`config.mk`:
```
export PLATFORM = asap7
export DESIGN_NAME = axis_spi_arbiter
export DESIGN_NICKNAME = d
export VERILOG_FILES = /design/src/rtl/axis_spi_pkg.sv /design/src/rtl/axis_spi_arbiter_rr.sv /design/src/rtl/axis_spi_arbiter.sv
export SDC_FILE = /design/constraint.sdc
export NUM_CORES = 1
export LEC_CHECK = 0
export BUFFER_PORTS_ARGS = -buffer_cell BUFx2_ASAP7_75t_R
export CORE_ASPECT_RATIO = 1.2
export CORE_UTILIZATION = 44
export CORNER = BC
export DETAILED_ROUTE_END_ITERATION = 8
export PLACE_DENSITY = 0.94
export RECOVER_POWER = 100
export SYNTH_ARGS = -nofsm -noshare
export SYNTH_HDL_FRONTEND = slang
export SYNTH_HIERARCHICAL = 1
export SYNTH_MINIMUM_KEEP_SIZE = 0
export SYNTH_SLANG_ARGS = --single-unit
```
`constraint.sdc`:
```
# times in ps, capacitances in fF
create_clock -name clk_i -period 360 [get_ports clk_i]
set_input_delay 18 -clock clk_i [delete_from_list [all_inputs] [get_ports clk_i]]
set_output_delay 18 -clock clk_i [all_outputs]
set_load 0.5 [all_outputs]
```
`src/rtl/axis_spi_pkg.sv`:
```
// Shared types and helpers for the AXI-Stream SPI arbiter.
package axis_spi_pkg;

    typedef enum logic [1:0] {
        ST_IDLE,
        ST_FWD,
        ST_DRAIN,
        ST_DROP
    } arb_state_e;

    // Field width for n choices; never narrower than one bit.
    function automatic int clog2_min1(input int n);
        return (n > 2) ? $clog2(n) : 1;
    endfunction

endpackage

```
`src/rtl/axis_spi_arbiter_rr.sv`:
```
// Combinational round-robin selector: first requester after i_last wins.
module rr_arbiter #(
    parameter int N     = 2,
    parameter int IDX_W = 1
) (
    input  logic [N-1:0]     i_req,
    input  logic [IDX_W-1:0] i_last,
    output logic [N-1:0]     o_grant,
    output logic [IDX_W-1:0] o_idx
);

    always_comb begin : p_sel
        int w_pos;
        o_grant = '0;
        o_idx   = '0;
        w_pos   = 0;
        // Walk from lowest to highest priority so the nearest request wins.
        for (int k = N; k >= 1; k--) begin
            w_pos = (int'(i_last) + k) % N;
            if (i_req[IDX_W'(w_pos)]) begin
                o_grant                 = '0;
                o_grant[IDX_W'(w_pos)]  = 1'b1;
                o_idx                   = IDX_W'(w_pos);
            end
        end
    end

endmodule

```
`src/rtl/axis_spi_arbiter.sv`:
```
// Shares one AXI-Stream SPI master between REQ_NUM requesters,
// holding chip select for a whole transaction.
module axis_spi_arbiter
    import axis_spi_pkg::*;
#(
    parameter int   REQ_NUM    = 2,
    parameter int   DATA_WIDTH = 8,
    parameter int   SLAVE_NUM  = 2,
    localparam int  ADDR_W     = clog2_min1(SLAVE_NUM),
    localparam int  IDX_W      = clog2_min1(REQ_NUM)
) (
    input  logic                          clk_i,
    input  logic                          arstn_i,
    input  logic [REQ_NUM*DATA_WIDTH-1:0] req_tdata_i,
    input  logic [REQ_NUM-1:0]            req_tvalid_i,
    input  logic [REQ_NUM-1:0]            req_tlast_i,
    input  logic [REQ_NUM*ADDR_W-1:0]     req_addr_i,
    output logic [REQ_NUM-1:0]            req_tready_o,
    output logic [DATA_WIDTH-1:0]         rsp_tdata_o,
    output logic [REQ_NUM-1:0]            rsp_tvalid_o,
    output logic                          rsp_tlast_o,
    input  logic [REQ_NUM-1:0]            rsp_tready_i,
    output logic [DATA_WIDTH-1:0]         spi_tdata_o,
    output logic                          spi_tvalid_o,
    output logic                          spi_tlast_o,
    input  logic                          spi_tready_i,
    input  logic [DATA_WIDTH-1:0]         spi_tdata_i,
    input  logic                          spi_tvalid_i,
    input  logic                          spi_tlast_i,
    output logic                          spi_tready_o,
    output logic [ADDR_W-1:0]             spi_addr_o,
    output logic [REQ_NUM-1:0]            grant_o,
    output logic                          err_o
);

    arb_state_e            r_state;
    arb_state_e            w_state_nxt;
    logic [REQ_NUM-1:0]    r_grant;
    logic [IDX_W-1:0]      r_last;
    logic [ADDR_W-1:0]     r_addr;
    logic                  r_err;

    logic [REQ_NUM-1:0]    w_rr_grant;
    logic [IDX_W-1:0]      w_rr_idx;
    logic [DATA_WIDTH-1:0] w_tdata [REQ_NUM];
    logic [ADDR_W-1:0]     w_addr  [REQ_NUM];
    logic                  w_any;
    logic                  w_bad;
    logic                  w_gvalid;
    logic                  w_glast;
    logic                  w_grdy;

    for (genvar i = 0; i < REQ_NUM; i++) begin : g_unpack
        assign w_tdata[i] = req_tdata_i[i*DATA_WIDTH +: DATA_WIDTH];
        assign w_addr[i]  = req_addr_i[i*ADDR_W +: ADDR_W];
    end

    rr_arbiter #(
        .N     (REQ_NUM),
        .IDX_W (IDX_W)
    ) u_rr (
        .i_req   (req_tvalid_i),
        .i_last  (r_last),
        .o_grant (w_rr_grant),
        .o_idx   (w_rr_idx)
    );

    // r_last doubles as the index of the active grant.
    assign w_any    = |req_tvalid_i;
    assign w_bad    = 32'(w_addr[w_rr_idx]) >= SLAVE_NUM;
    assign w_gvalid = req_tvalid_i[r_last];
    assign w_glast  = req_tlast_i[r_last];
    assign w_grdy   = rsp_tready_i[r_last];

    assign rsp_tdata_o = spi_tdata_i;
    assign rsp_tlast_o = spi_tlast_i;
    assign spi_addr_o  = r_addr;
    assign grant_o     = r_grant;
    assign err_o       = r_err;

    always_comb begin
        w_state_nxt  = r_state;
        req_tready_o = '0;
        spi_tdata_o  = '0;
        spi_tvalid_o = 1'b0;
        spi_tlast_o  = 1'b0;
        rsp_tvalid_o = '0;
        spi_tready_o = 1'b0;
        unique case (r_state)
            ST_IDLE: begin
                if (w_any) begin
                    w_state_nxt = w_bad ? ST_DROP : ST_FWD;
                end
            end
            ST_FWD: begin
                spi_tdata_o  = w_tdata[r_last];
                spi_tvalid_o = w_gvalid;
                spi_tlast_o  = w_glast;
                req_tready_o = r_grant & {REQ_NUM{spi_tready_i}};
                rsp_tvalid_o = r_grant & {REQ_NUM{spi_tvalid_i}};
                spi_tready_o = w_grdy;
                if (w_gvalid && w_glast && spi_tready_i) begin
                    w_state_nxt = ST_DRAIN;
                end
            end
            ST_DRAIN: begin
                rsp_tvalid_o = r_grant & {REQ_NUM{spi_tvalid_i}};
                spi_tready_o = w_grdy;
                if (spi_tvalid_i && w_grdy && spi_tlast_i) begin
                    w_state_nxt = ST_IDLE;
                end
            end
            ST_DROP: begin
                req_tready_o = r_grant;
                if (w_gvalid && w_glast) begin
                    w_state_nxt = ST_IDLE;
                end
            end
            default: w_state_nxt = ST_IDLE;
        endcase
    end

    always_ff @(posedge clk_i or negedge arstn_i) begin
        if (!arstn_i) begin
            r_state <= ST_IDLE;
        end else begin
            r_state <= w_state_nxt;
        end
    end

    always_ff @(posedge clk_i or negedge arstn_i) begin
        if (!arstn_i) begin
            r_grant <= '0;
            r_last  <= IDX_W'(REQ_NUM - 1);
            r_addr  <= '0;
            r_err   <= 1'b0;
        end else begin
            r_err <= (r_state == ST_DROP) && w_gvalid && w_glast;
            if (r_state == ST_IDLE && w_any) begin
                r_grant <= w_rr_grant;
                r_last  <= w_rr_idx;
                r_addr  <= w_addr[w_rr_idx];
            end else if (w_state_nxt == ST_IDLE) begin
                r_grant <= '0;
            end
        end
    end

endmodule

```
; Yosys cells after proc, flatten, opt, wreduce, memory -nomap -nowiden
; Index checks and enable logic that the tools add are counted.
[op_classes]
bitwise = 4
div = 0
n_reduce_logical = 14
shifts = 0
eq_ne = 3
order_cmp = 7
muxes = 37
multipliers = 0
addsub = 2
[op_table]
columns = cell, n
row1 = $mux 8, 4
row2 = $mux 1, 20
row3 = $mux 2, 9
row4 = $logic_and 1x1->1, 9
row5 = $pmux 2 s4, 1
row6 = $lt 1x3->1 const B, 2
row7 = $and 2x2->2, 2
row8 = $eq 2x2->1 const B, 2
row9 = $ge 2x2->1 const B, 2
row10 = $logic_not 2->1, 2
row11 = $not 1->2, 2
row12 = $pmux 2 s2, 1
row13 = $reduce_or 2->1, 2
row14 = $add 1x1->1 const B, 2
row15 = $demux 1 s1, 2
row16 = $eq 2x1->1 const B, 1
row17 = $ge 1x1->1 const B, 2
row18 = $lt 1x2->1 const B, 1
row19 = $reduce_bool 2->1, 1
[word_totals]
n_memories = 0
elab_cells = 72
input_bits = 37
rom_bits = 0
ramBits = 0
latch_bits = 0
ff_bits = 7
output_inout_bits = 28

; Longest topological paths before layout
; Gate-level depths: netlist (run 1).
[logic_depth]
depth_word = 10
ltp_mapped = 7

; By module
; Netlist (run 1), hierarchy kept.
[by_module_without_submodules]
columns = mod, seq_area_each_um2, area_each_um2, n_inst, cells_each
row1 = axis_spi_arbiter, 2.654, 10.060, 1, 90
row2 = rr_arbiter, 0.000, 0.408, 1, 5

; Worst setup path before layout (run 1)
; No wires, ideal clock.
[synth_path]
kind = register to register
start = register r_last
end = register r_addr, in the netlist spi_addr_o
period_less_slack_ps = 166.7
setup_slack_ps = 193.3
stages_incl_launch_ff = 8
arrival_time_ps = 151.7
cell_sequence = DFFASRHQNx1 > INVx1 > BUFx2 > INVx2 > AND2x4 > NAND2x1 > OA211x2 > AOI21x1
[synth_via]
elab_chain_cells = 7
elab_cells_between_ends = 8
[synth_lines]
columns = element, line
row1 = start: declaration, axis_spi_arbiter.sv:39  ; logic [IDX_W-1:0] r_last;
row2 = start signal: assignment, axis_spi_arbiter.sv:134  ; r_last <= IDX_W'(REQ_NUM - 1);
row3 = start signal: assignment, axis_spi_arbiter.sv:141  ; r_last <= w_rr_idx;
row4 = $add 1x1->1, axis_spi_arbiter_rr.sv:19  ; w_pos = (int'(i_last) + k) % N;
row5 = $mux 1, axis_spi_arbiter_rr.sv:20  ; if (i_req[IDX_W'(w_pos)]) begin
row6 = $mux 1 *, axis_spi_arbiter_rr.sv:20
row7 = net w_rr_idx, axis_spi_arbiter.sv:44  ; logic [IDX_W-1:0] w_rr_idx;
row8 = $not 1->2 (not written as such) *, axis_spi_arbiter.sv:142  ; r_addr <= w_addr[w_rr_idx];
row9 = $mux 1 (not written as such) * (3 in series), axis_spi_arbiter.sv:142
row10 = end signal: assignment, axis_spi_arbiter.sv:142
row11 = end: declaration, axis_spi_arbiter.sv:40  ; logic [ADDR_W-1:0] r_addr;
; The timed path passes the listed nets; every way through them passes the cells marked *. The select of a mux whose other input is x is not followed.
; A chain may end at the register's enable or synchronous reset.

; Worst setup path in the final report (run 1)
[layout_path]
start = register r_last
end = output spi_tready_o
[layout_via]
elab_chain_cells = 3
[layout_lines]
columns = element, line
row1 = $mux 1 (not written as such) (2 in series), axis_spi_arbiter.sv:73  ; assign w_grdy = rsp_tready_i[r_last];
row2 = $mux 1, axis_spi_arbiter.sv:89  ; unique case (r_state)
row3 = end: declaration, axis_spi_arbiter.sv:30  ; output logic spi_tready_o,
; No other way between the ends. The select of a mux whose other input is x is not followed.

==> results_tabular.tex, run 1 <==
\begin{tabular}{lr}
\hline
Metric & Value \\
\hline
\multicolumn{2}{l}{\textbf{Status}} \\
Run status & finished clean \\
\multicolumn{2}{l}{\textbf{STA}} \\
Maximum clock frequency & 4441 MHz \\
Total count of hold-check failures in the final report & 0 \\
Final worst clock skew & 1.072 ps \\
Final setup violation count & 0 \\
Setup repair after global routing missed its margin & false \\
Transition time at the pin with the least slew margin & 79.30 ps \\
Final period demand of the worst path & 225.2 ps \\
Max-slew violation count & 0 \\
Relative slew slack & 0.7522 \\
Share of the clock period used by the worst path & 0.6255 \\
Final-layout setup total negative slack & 0 ps \\
\multicolumn{2}{l}{\textbf{Critical path}} \\
Cells along the critical path & INVx1 > AO21x1 > AND2x2 > BUFx2 \\
Highest fanout seen on the critical path & 15 \\
Worst Setup EP & spi\_tready\_o \\
Cell type group with the largest total delay on the critical path & flip-flops \\
Worst setup EP type & primary output \\
Capture point of the worst reg-to-reg path & r\_state[1] \\
Reg2reg start & r\_last \\
Critical path's slowest cell & DFFASRHQNx1 \\
Largest stage delay on the critical path & 66 ps \\
Worst Setup Path Type & reg2out \\
Data arrival at the endpoint of the critical path & 207 ps \\
Critical Path Source Type & register \\
Required time of the worst setup path & 342 ps \\
Launching instance or port of the critical path & r\_last \\
Critical path buffer and inverter count & 2 \\
FF-to-FF path depth & 4 \\
Slack of the worst reg-to-reg path & 144 ps \\
Critical path depth & 4 \\
\multicolumn{2}{l}{\textbf{Pwr}} \\
Power per unit of standard cell area & 18980 nW/µm² \\
Static leakage & 8.442 nW \\
IR drop worst, VDD & 0.007026 V \\
\multicolumn{2}{l}{\textbf{Synthesis}} \\
Warnings from Yosys & 33 \\
Sequential share of the synthesized area & 0.2535 \\
Cell area after synthesis & 10.47 µm² \\
Unique cell type count in the Yosys netlist & 23 \\
Fraction of post-synthesis cell area in the top cell type by area & 0.2535 \\
Cells after Synth & 95 \\
Leading area contributor after synthesis & DFFASRHQNx1 \\
Syn\_area\_per\_cell & 0.1102 µm² \\
Leading post-synthesis cells by cell area & DFFASRHQNx1 (25\%), AND2x2 (21\%), AO21x1 (11\%) \\
Number of register bits inferred by synthesis & 7 \\
\multicolumn{2}{l}{\textbf{Drt}} \\
Sum of M3 wire segment lengths after detailed routing & 118 µm \\
M4 WL & 34 µm \\
Via/cell ratio & 5.370 \\
Detail Route Antenna Nets & 0 \\
Number of optimization iterations in the first detailed-route pass & 2 \\
Overall routed net length & 262 µm \\
Total via count in the routed design & 972 \\
Total routed wire length on the M2 layer & 95 µm \\
Number of DRC markers in iteration 0 & 13 \\
Residual DRC & 0 \\
Average wire per cell in the routed design & 1.448 µm \\
\multicolumn{2}{l}{\textbf{Floorplan}} \\
Effective utilization at floorplan & 0.4665 \\
Full die area & 47.37 µm² \\
Total core area & 22.44 µm² \\
Die span in y & 7.342 µm \\
Die Width & 6.452 µm \\
Number of primary I/O pins & 65 \\
Number of standard-cell rows in the floorplan & 19 \\
\multicolumn{2}{l}{\textbf{GRT}} \\
Global-route wire length before repair & 427 µm \\
All-Layer GR Usage & 0.07150 \\
Number of global-route vias before repair & 1011 \\
Largest net degree at the start of global routing & 16 \\
Total overflow reported by the global router & 0 \\
\multicolumn{2}{l}{\textbf{Clock network}} \\
TritonCTS clock tree & done \\
Worst-case clock buffer depth & 2 \\
H-Tree Level Count & 1 \\
Clock slew at the register clock pins of the worst setup and hold paths & 11 ps \\
Clock latency on the worst-skew pair & 27 ps \\
Sinks on Clock Net & 7 \\
Clock buffers created by TritonCTS & 3 \\
CTS Root Cell & BUFx2 \\
\multicolumn{2}{l}{\textbf{Min path}} \\
Worst hold path class & in2async \\
\multicolumn{2}{l}{\textbf{Placed design}} \\
Number of input and output port buffers inserted & 48 \\
Gp weighted congestion & 0.4814 \\
Final HPWL DP & 216.8 µm \\
\multicolumn{2}{l}{\textbf{Layout}} \\
End-of-flow core utilization & 0.6550 \\
Share of post-route cells with drive strength above 1 & 0.6224 \\
Final antenna diode count & 0 \\
Synthesis-to-finish area growth & 40.40\% \\
Final Net Count & 181 \\
\multicolumn{2}{l}{\textbf{Run}} \\
Number of max-cap violations & 0 \\
\hline
\end{tabular}
## power breakdown
group	switching [W]	internal (W)	leakage [nW]	total [W]
logic	0.0000804	0.000110	7.49	0.000190
registers	0.0000184	0.0000445	0.782	0.0000629
clock network	0.0000112	0.0000146	0.174	0.0000258
## area by class of cell
class                           count  area, µm²
Tie cell                            8     0.3499
Clock buffer                        4     0.2916
Multi-Input combinational cell     62      6.065
Fill cell                         147      7.742
Tap cell                           38      1.108
Inverter                           11     0.5103
Timing Repair Buffer               51      3.718
Sequential cell                     7      2.654
## kinds of logic after synthesis
kind of cell	share of synthesized area
xor+xnor	0.01532
other cells	0.008357
buf+inv	0.1532
compound gates	0.2201
flops	0.2535
simple gates	0.3496
## cells in the mapped netlist, drive strengths merged
| library cell | instances |
|---|---|
| AO21 | 14 |
| OAI21 | 2 |
| AND2 | 27 |
| DFFASRHQN | 7 |
| OA21 | 1 |
| NAND3 | 1 |
| AOI21 | 1 |
| NAND2 | 2 |
| INV | 11 |
| NOR2 | 4 |
| TIELO | 1 |
| AOI22 | 1 |
| AND3 | 3 |
| XOR2 | 1 |
| BUF | 13 |
| AO32 | 3 |
| AND4 | 1 |
| TIEHI | 1 |
| OA211 | 1 |
## stage by stage
| stage | cells | total power (W) | worst slack, ps | hold slack [ps] | area, µm² |
|---|---|---|---|---|---|
| 2_1_floorplan | 101 | 0.0002088 | 193.3 | -7.792 | 10.73 |
| 3_3_place_gp | 174 | 0.0002515 | 152.4 | 22.23 | 14.24 |
| 3_5_place_dp | 174 | 0.0002549 | 147.1 | 22.74 | 14.24 |
| 4_1_cts | 181 | 0.0002816 | 134.1 | 6.441 | 14.76 |
| 5_1_grt | 181 | 0.0002907 | 124.8 | 5.727 | 14.70 |
| 6_report | 181 | 0.0002790 | 134.8 | 6.913 | 14.70 |
## layout by cell type, fill, tap and decap left out, types with 2 or more instances in the layout
cell	instances
INVx2	2
OAI21x1	2
NOR2x1	4
DFFASRHQNx1	7
AO32x1	3
TIEHIx1	7
NAND2x1	2
AND2x2	26
AO21x1	13
INVx1	9
BUFx2	55
AND3x1	3
## worst min-delay path by stage
stage,startpoint,to,slack (ps),cells past startpoint
finish,arstn_i,r_last,7,3
global route,arstn_i,r_last,6,3
CTS,arstn_i,r_last,6,3
detailed placement,arstn_i,r_last,23,1
global placement,arstn_i,r_last,22,1
floorplan,arstn_i,r_last,-8,0
## sequential cells by signal, summed over array words and instances (netlist names)
register and flops:
r_last 1, grant_o 2, spi_addr_o 1, r_state 2
err_o 1
## what timing repair did
item,4_1_cts,5_1_grt
gates resized for setup,0,0
endpoints found under the hold margin,7,0
hold buffers,3,0
endpoints found under the setup margin,0,0
setup buffers,0,0
## per-layer routing
layer / track usage / share of wire / vias up
M1: - / - / 382
M2: 0.1465 / 0.36 / 483
M3: 0.1429 / 0.45 / 71
M4: 0.02482 / 0.13 / 34
M5: 0.03487 / 0.053 / 2
M6: 0.001366 / 0 / 0
M7: 0 / 0 / -
## worst reg2reg max path, delay by kind of cell (launching register included)
kind	cells	stage delay, ps
DFF	1	65
buffers and inverters	1	51
and+or+nand+nor	1	26
AOI/OAI and AO/OA	2	60
Note: power is estimated with default switching activity, not from simulation.
==> inputs of run 2 (changes only) <==
--- a/config.mk
+++ b/config.mk
@@ -7,10 +7,10 @@
 export LEC_CHECK = 0
 export BUFFER_PORTS_ARGS = -buffer_cell BUFx2_ASAP7_75t_R
 export CORE_ASPECT_RATIO = 1.2
-export CORE_UTILIZATION = 44
+export CORE_UTILIZATION = 37
 export CORNER = BC
 export DETAILED_ROUTE_END_ITERATION = 8
-export PLACE_DENSITY = 0.94
+export PLACE_DENSITY = 0.85
 export RECOVER_POWER = 100
 export SYNTH_ARGS = -nofsm -noshare
 export SYNTH_HDL_FRONTEND = slang
==> constraint.sdc (replaced) <==
# times in ps, capacitances in fF
create_clock -name clk_i -period 180 [get_ports clk_i]
set_input_delay 9 -clock clk_i [delete_from_list [all_inputs] [get_ports clk_i]]
set_output_delay 9 -clock clk_i [all_outputs]
set_load 0.5 [all_outputs]
==> run 2 against run 1 <==
Sequential share of layout area decreased by 0.54 points. Critical path type unchanged. Hold slack got worse by 6.0 ps. Combinational power increased by 110%. Non-clock buffer count increased by 3. Cell count increased by 3.9%. Wire length decreased by 5.7%. Critical path depth increased by 1. Total power increased by 110%. Sequential power increased by 89%. Worst setup slack got worse by 130 ps. Largest cell class unchanged. Clock power increased by 95%. Clock skew increased by 0.44 ps.
==> results_tabular.tex, run 2 (synthesized netlist as in run 1, its figures left out) <==
\begin{tabular}{lr}
\hline
Metric & Value \\
\hline
\multicolumn{2}{l}{\textbf{STA}} \\
Hold\_ws & 0.9532 ps (was 6.913 ps) \\
Transition time at the pin with the least slew margin & 45.35 ps (was 79.30 ps) \\
Relative slew slack & 0.8583 (was 0.7522) \\
Final period demand of the worst path & 175.2 ps \\
Setup repair after global routing missed its margin & false (unchanged) \\
Maximum clock frequency & 5709 MHz \\
Final-layout setup total negative slack & 0 ps (unchanged) \\
Share of the clock period used by the worst path & 0.9732 \\
Final worst clock skew & 1.510 ps (was 1.072 ps) \\
Total count of hold-check failures in the final report & 0 (unchanged) \\
Max-slew violation count & 0 (unchanged) \\
Final setup violation count & 0 (unchanged) \\
\multicolumn{2}{l}{\textbf{Critical path}} \\
Reg2reg start & r\_last (unchanged) \\
Launching instance or port of the critical path & r\_last (unchanged) \\
Worst Setup Path Type & reg2out (unchanged) \\
Required time of the worst setup path & 171 ps (was 342 ps) \\
Data arrival at the endpoint of the critical path & 166 ps (was 207 ps) \\
Worst setup EP type & primary output (unchanged) \\
Highest fanout seen on the critical path & 4 (was 15) \\
Critical Path Source Type & register (unchanged) \\
\multicolumn{2}{l}{\textbf{GRT}} \\
Total overflow reported by the global router & 0 (unchanged) \\
Largest net degree at the start of global routing & 11 (was 16) \\
Global-route wire length before repair & 418 µm (was 427 µm) \\
All-Layer GR Usage & 0.05890 (was 0.07150) \\
Number of global-route vias before repair & 971 (was 1011) \\
\multicolumn{2}{l}{\textbf{Layout}} \\
Finished layout cell area & 15.15 µm² (was 14.70 µm²) \\
Final Net Count & 184 (was 181) \\
Leading cell type in the layout, fill and taps excluded & BUFx2 (unchanged) \\
Synthesis-to-finish area growth & 44.71\% (was 40.40\%) \\
Commonest cells after routing, fill and taps aside & BUFx2 (55), AND2x2 (25), AO21x1 (12) (was BUFx2 (55), AND2x2 (26), AO21x1 (13)) \\
Share of post-route cells with drive strength above 1 & 0.6370 (was 0.6224) \\
Final antenna diode count & 0 (unchanged) \\
\multicolumn{2}{l}{\textbf{Clock network}} \\
H-Tree Level Count & 1 (unchanged) \\
Clock slew at the register clock pins of the worst setup and hold paths & 11 ps (about the same) \\
Sinks on Clock Net & 7 (unchanged) \\
CTS Root Cell & BUFx2 (unchanged) \\
TritonCTS clock tree & done (unchanged) \\
Worst-case clock buffer depth & 2 (unchanged) \\
Clock buffers created by TritonCTS & 3 (unchanged) \\
Clock latency on the worst-skew pair & 27 ps (about the same) \\
\multicolumn{2}{l}{\textbf{Drt}} \\
Via/cell ratio & 5.032 (was 5.370) \\
Total via count in the routed design & 946 (was 972) \\
Residual DRC & 0 (unchanged) \\
Detail Route Antenna Nets & 0 (unchanged) \\
Number of optimization iterations in the first detailed-route pass & 2 (unchanged) \\
Overall routed net length & 247 µm (was 262 µm) \\
Average wire per cell in the routed design & 1.314 µm (was 1.448 µm) \\
Number of DRC markers in iteration 0 & 21 (was 13) \\
\multicolumn{2}{l}{\textbf{Pwr}} \\
Power per unit of standard cell area & 38080 nW/µm² (was 18980 nW/µm²) \\
Net switching fraction of the power & 0.3849 (was 0.3945) \\
Final Power & 0.0005769 W (was 0.0002790 W) \\
Combinational share of power & 0.706 (was 0.682) \\
Relative contribution of the clock network to total power & 0.087 (was 0.093) \\
IR drop worst, VDD & 0.01503 V (was 0.007026 V) \\
Fraction of power consumed by sequential logic & 0.207 (was 0.226) \\
Static leakage & 8.786 nW (was 8.442 nW) \\
P\_int & 0.0003548 W (was 0.0001689 W) \\
Net load switching power & 0.0002220 W (was 0.0001100 W) \\
\multicolumn{2}{l}{\textbf{Run}} \\
Number of max-cap violations & 0 (unchanged) \\
\multicolumn{2}{l}{\textbf{Floorplan}} \\
Die Width & 6.855 µm (was 6.452 µm) \\
Number of primary I/O pins & 65 (unchanged) \\
Die span in y & 7.826 µm (was 7.342 µm) \\
Number of standard-cell rows in the floorplan & 21 (was 19) \\
Full die area & 53.65 µm² (was 47.37 µm²) \\
Effective utilization at floorplan & 0.3841 (was 0.4665) \\
Total core area & 27.25 µm² (was 22.44 µm²) \\
\multicolumn{2}{l}{\textbf{Placed design}} \\
Number of input and output port buffers inserted & 48 (unchanged) \\
Gp weighted congestion & 0.4696 (was 0.4814) \\
Final HPWL DP & 220.1 µm (was 216.8 µm) \\
Placement-stage cell area & 14.62 µm² (was 14.24 µm²) \\
\multicolumn{2}{l}{\textbf{Min path}} \\
Worst hold path class & in2async (unchanged) \\
\multicolumn{2}{l}{\textbf{Status}} \\
Run status & finished clean (unchanged) \\
\hline
\end{tabular}
[run 2: changes by cell type in the layout (fill, tap and decap cells not counted), sizes merged]
cell,delta
BUF,+3
[run 2: routing by layer]
| layer | vias to the layer above | global-route usage | part of all wire | wire, µm |
|---|---|---|---|---|
| M7 | - | 0 | 0 | 0 |
| M6 | 0 | 0.002328 | 0 | 0 |
| M5 | 4 | 0.02579 | 0.073 | 18 |
| M4 | 32 | 0.02483 | 0.10 | 25 |
| M3 | 61 | 0.1192 | 0.45 | 110 |
| M2 | 461 | 0.1174 | 0.38 | 93 |
| M1 | 388 | - | - | - |
[run 2: worst max-delay path, cell delays in order, from the launching register on]
cell	delay [ps]
DFFASRHQNx1	52
BUFx3	21
AND2x2	15
AO21x2	21
AND2x2	16
BUFx2	13
[run 2: path summary, 6_finish.rpt]
path	end	slack, ps	depth (start not counted)
worst min-delay path	spi_addr_o	1	3
max in group asynchronous	r_last	158	3
worst max register to register	grant_o[0]	9	5
worst min register to register	spi_addr_o	40	1
worst max-delay path	spi_tready_o	5	5
min in group clk_i	r_state[0]	6	3
[run 2: power groups by stage]
| stage | clock network, W | logic (W) | registers [W] |
|---|---|---|---|
| after detailed placement | 0 | 0.000405 | 0.000120 |
| final | 0.0000504 | 0.000407 | 0.000119 |
| after floorplan | 0 | 0.000302 | 0.000116 |
| after global routing | 0.0000538 | 0.000428 | 0.000121 |
| after global placement | 0 | 0.000400 | 0.000120 |
| after CTS | 0.0000516 | 0.000412 | 0.000119 |
[run 2: what timing repair did]
action,4_1_cts,5_1_grt
setup endpoints to repair,1,1
hold buffers,2,0
gates resized for setup,1,1
endpoints found under the hold margin,7,0
setup buffers,1,0
[run 2: cell type report]
class                      count  area, µm²
tap                           42      1.225
tie                            8     0.3499
timing repair buffer          54      3.980
fill                         152      12.10
clock buffer                   4     0.2916
sequential                     7      2.654
inverter                      11     0.5103
multi-input combinational     62      6.138
[run 2: metrics by stage]
stage          worst slack, ps    util  instances
4_1_cts                  2.288  0.5564        188
5_1_grt                0.09291  0.5559        188
3_5_place_dp             12.92  0.5367        181
6_report                 4.830  0.5559        188
2_1_floorplan            13.30       -        101
3_3_place_gp             16.71  0.5367        181
==> inputs of run 3 (changes only) <==
--- a/config.mk
+++ b/config.mk
@@ -6,7 +6,6 @@
 export NUM_CORES = 1
 export LEC_CHECK = 0
 export BUFFER_PORTS_ARGS = -buffer_cell BUFx2_ASAP7_75t_R
-export CORE_ASPECT_RATIO = 1.2
 export CORE_UTILIZATION = 37
 export CORNER = BC
 export DETAILED_ROUTE_END_ITERATION = 8
==> run 3 against run 2 <==
Flip-flop and latch count stayed put. Non-clock buffer count stayed put. Maximum frequency is 0.89% higher. Utilization is 0.17 points lower. Cell count is 2.1% lower. Global-route usage is 0.18 points higher. Cell area is 0.67% lower. Critical path depth stayed put. Total power is 0.72% higher.
==> results_tabular.tex, run 3 (synthesized netlist as in run 1, its figures left out) <==
\begin{tabular}{lr}
\hline
Metric & Value \\
\hline
\multicolumn{2}{l}{\textbf{Min path}} \\
Worst hold path class & in2async (unchanged) \\
\multicolumn{2}{l}{\textbf{Floorplan}} \\
Full die area & 53.57 µm² (was 53.65 µm²) \\
Die span in y & 7.319 µm (was 7.826 µm) \\
Effective utilization at floorplan & 0.3856 (was 0.3841) \\
Die Width & 7.319 µm (was 6.855 µm) \\
Number of primary I/O pins & 65 (unchanged) \\
Total core area & 27.15 µm² (was 27.25 µm²) \\
Number of standard-cell rows in the floorplan & 19 (was 21) \\
\multicolumn{2}{l}{\textbf{STA}} \\
Final setup violation count & 0 (unchanged) \\
Total count of hold-check failures in the final report & 0 (unchanged) \\
Max-slew violation count & 0 (unchanged) \\
Relative slew slack & 0.8586 (was 0.8583) \\
Final period demand of the worst path & 173.6 ps (was 175.2 ps) \\
Setup repair after global routing missed its margin & false (unchanged) \\
Worst setup margin & 6.368 ps (was 4.830 ps) \\
Maximum clock frequency & 5759 MHz (was 5709 MHz) \\
Final-layout setup total negative slack & 0 ps (unchanged) \\
Share of the clock period used by the worst path & 0.9646 (was 0.9732) \\
Transition time at the pin with the least slew margin & 45.25 ps (was 45.35 ps) \\
Final worst clock skew & 1.353 ps (was 1.510 ps) \\
\multicolumn{2}{l}{\textbf{Placed design}} \\
Final HPWL DP & 211.5 µm (was 220.1 µm) \\
Worst setup slack after placement & 15.87 ps (was 12.92 ps) \\
Gp weighted congestion & 0.4659 (was 0.4696) \\
Number of input and output port buffers inserted & 48 (unchanged) \\
Placed insts & 176 (was 181) \\
\multicolumn{2}{l}{\textbf{Clock network}} \\
Clock latency on the worst-skew pair & 27 ps (about the same) \\
CTS Root Cell & BUFx2 (unchanged) \\
H-Tree Level Count & 1 (unchanged) \\
Worst-case clock buffer depth & 2 (unchanged) \\
TritonCTS clock tree & done (unchanged) \\
Sinks on Clock Net & 7 (unchanged) \\
Clock buffers created by TritonCTS & 3 (unchanged) \\
Clock slew at the register clock pins of the worst setup and hold paths & 11 ps (about the same) \\
\multicolumn{2}{l}{\textbf{Critical path}} \\
Slack of the worst reg-to-reg path & 7 ps (was 9 ps) \\
Highest fanout seen on the critical path & 5 (was 4) \\
FF-to-FF path depth & 5 (unchanged) \\
Capture point of the worst reg-to-reg path & grant\_o[1] (was grant\_o[0]) \\
Launching instance or port of the critical path & r\_last (unchanged) \\
Critical Path Source Type & register (unchanged) \\
Data arrival at the endpoint of the critical path & 165 ps (was 166 ps) \\
Worst Setup EP & spi\_tready\_o (unchanged) \\
Worst Setup Path Type & reg2out (unchanged) \\
Required time of the worst setup path & 171 ps (about the same) \\
Worst setup EP type & primary output (unchanged) \\
Reg2reg start & r\_last (unchanged) \\
\multicolumn{2}{l}{\textbf{Layout}} \\
Leading cell type in the layout, fill and taps excluded & BUFx2 (unchanged) \\
Commonest cells after routing, fill and taps aside & BUFx2 (56), AND2x2 (26), AO21x1 (12) (was BUFx2 (55), AND2x2 (25), AO21x1 (12)) \\
Final antenna diode count & 0 (unchanged) \\
Final Non-Filler Cells & 184 (was 188) \\
Final Net Count & 184 (unchanged) \\
Share of post-route cells with drive strength above 1 & 0.6507 (was 0.6370) \\
Synthesis-to-finish area growth & 43.74\% (was 44.71\%) \\
\multicolumn{2}{l}{\textbf{Pwr}} \\
Relative contribution of the clock network to total power & 0.088 (was 0.087) \\
Power per unit of standard cell area & 38610 nW/µm² (was 38080 nW/µm²) \\
Fraction of power consumed by sequential logic & 0.203 (was 0.207) \\
Net load switching power & 0.0002249 W (was 0.0002220 W) \\
Final Power & 0.0005810 W (was 0.0005769 W) \\
Static leakage & 8.780 nW (was 8.786 nW) \\
IR drop worst, VDD & 0.01391 V (was 0.01503 V) \\
P\_int & 0.0003561 W (was 0.0003548 W) \\
Net switching fraction of the power & 0.3870 (was 0.3849) \\
Combinational share of power & 0.708 (was 0.706) \\
\multicolumn{2}{l}{\textbf{Drt}} \\
Via/cell ratio & 5.201 (was 5.032) \\
Overall routed net length & 248 µm (was 247 µm) \\
Number of DRC markers in iteration 0 & 12 (was 21) \\
Number of optimization iterations in the first detailed-route pass & 2 (unchanged) \\
Detail Route Antenna Nets & 0 (unchanged) \\
Residual DRC & 0 (unchanged) \\
Average wire per cell in the routed design & 1.348 µm (was 1.314 µm) \\
Total via count in the routed design & 957 (was 946) \\
\multicolumn{2}{l}{\textbf{GRT}} \\
All-Layer GR Usage & 0.06075 (was 0.05890) \\
Global-route wire length before repair & 410 µm (was 418 µm) \\
Largest net degree at the start of global routing & 11 (unchanged) \\
Number of global-route vias before repair & 1008 (was 971) \\
Total overflow reported by the global router & 0 (unchanged) \\
\multicolumn{2}{l}{\textbf{Run}} \\
Number of max-cap violations & 0 (unchanged) \\
\multicolumn{2}{l}{\textbf{Status}} \\
Run status & finished clean (unchanged) \\
\hline
\end{tabular}
-- run 3: final cells by class --
class | count | area (µm²)
Sequential cell | 7 | 2.654
Fill cell | 157 | 12.10
Multi-Input combinational cell | 62 | 6.094
Clock buffer | 4 | 0.2916
Timing Repair Buffer | 54 | 4.024
Tie cell | 8 | 0.3499
Inverter | 11 | 0.5249
Tap cell | 38 | 1.108
-- run 3: repair_timing --
action,in CTS,in global routing
hold endpoints to repair,7,0
resized for setup,1,2
setup endpoints to repair,1,1
gates cloned,0,1
hold buffers,2,0
setup buffers,1,0
pin swaps,0,1
-- run 3: how the worst min path moves through the flow --
| stage | to | startpoint | slack (ps) |
|---|---|---|---|
| finish | r_state[0] | arstn_i | 0.2 |
| global route | r_state[0] | arstn_i | 0.2 |
| CTS | r_state[0] | arstn_i | 0.2 |
| detailed placement | r_last | arstn_i | 14 |
| global placement | r_last | arstn_i | 13 |
| floorplan | r_last | arstn_i | -17 |
-- run 3: per-layer routing --
layer  GRT usage  wire [µm]  up-vias  part of all wire
M2        0.1158         75      456              0.30
M1             -          -      388                 -
M3        0.1190        105       76              0.42
M7             0          0        -                 0
M5       0.03156         23        2             0.093
M4       0.03249         43       35              0.17
M6      0.001253          0        0                 0
-- run 3: per-stage QoR --
step | cell area (µm²) | hold slack [ps] | utilization
global placement | 14.48 | 13.10 | 0.5333
detailed placement | 14.48 | 13.83 | 0.5333
floorplan | 10.73 | -16.79 | -
CTS | 15.02 | 0.1995 | 0.5532
finish | 15.05 | 0.1899 | 0.5542
global route | 15.05 | 0.2331 | 0.5542
-- run 3: critical path, stage by stage, from the launching register on --
cell and delay, ps:
DFFASRHQNx1 51, BUFx3 21, AND2x2 15, AO21x2 21, AND2x2 15, BUFx2 12
-- run 3: power by group through the flow --
| stage | clock network [W] | logic (W) | registers (W) |
|---|---|---|---|
| 5_1_grt | 0.0000548 | 0.000433 | 0.000120 |
| 6_report | 0.0000514 | 0.000412 | 0.000118 |
| 2_1_floorplan | 0 | 0.000302 | 0.000116 |
| 4_1_cts | 0.0000522 | 0.000415 | 0.000117 |
| 3_3_place_gp | 0 | 0.000402 | 0.000118 |
| 3_5_place_dp | 0 | 0.000406 | 0.000118 |
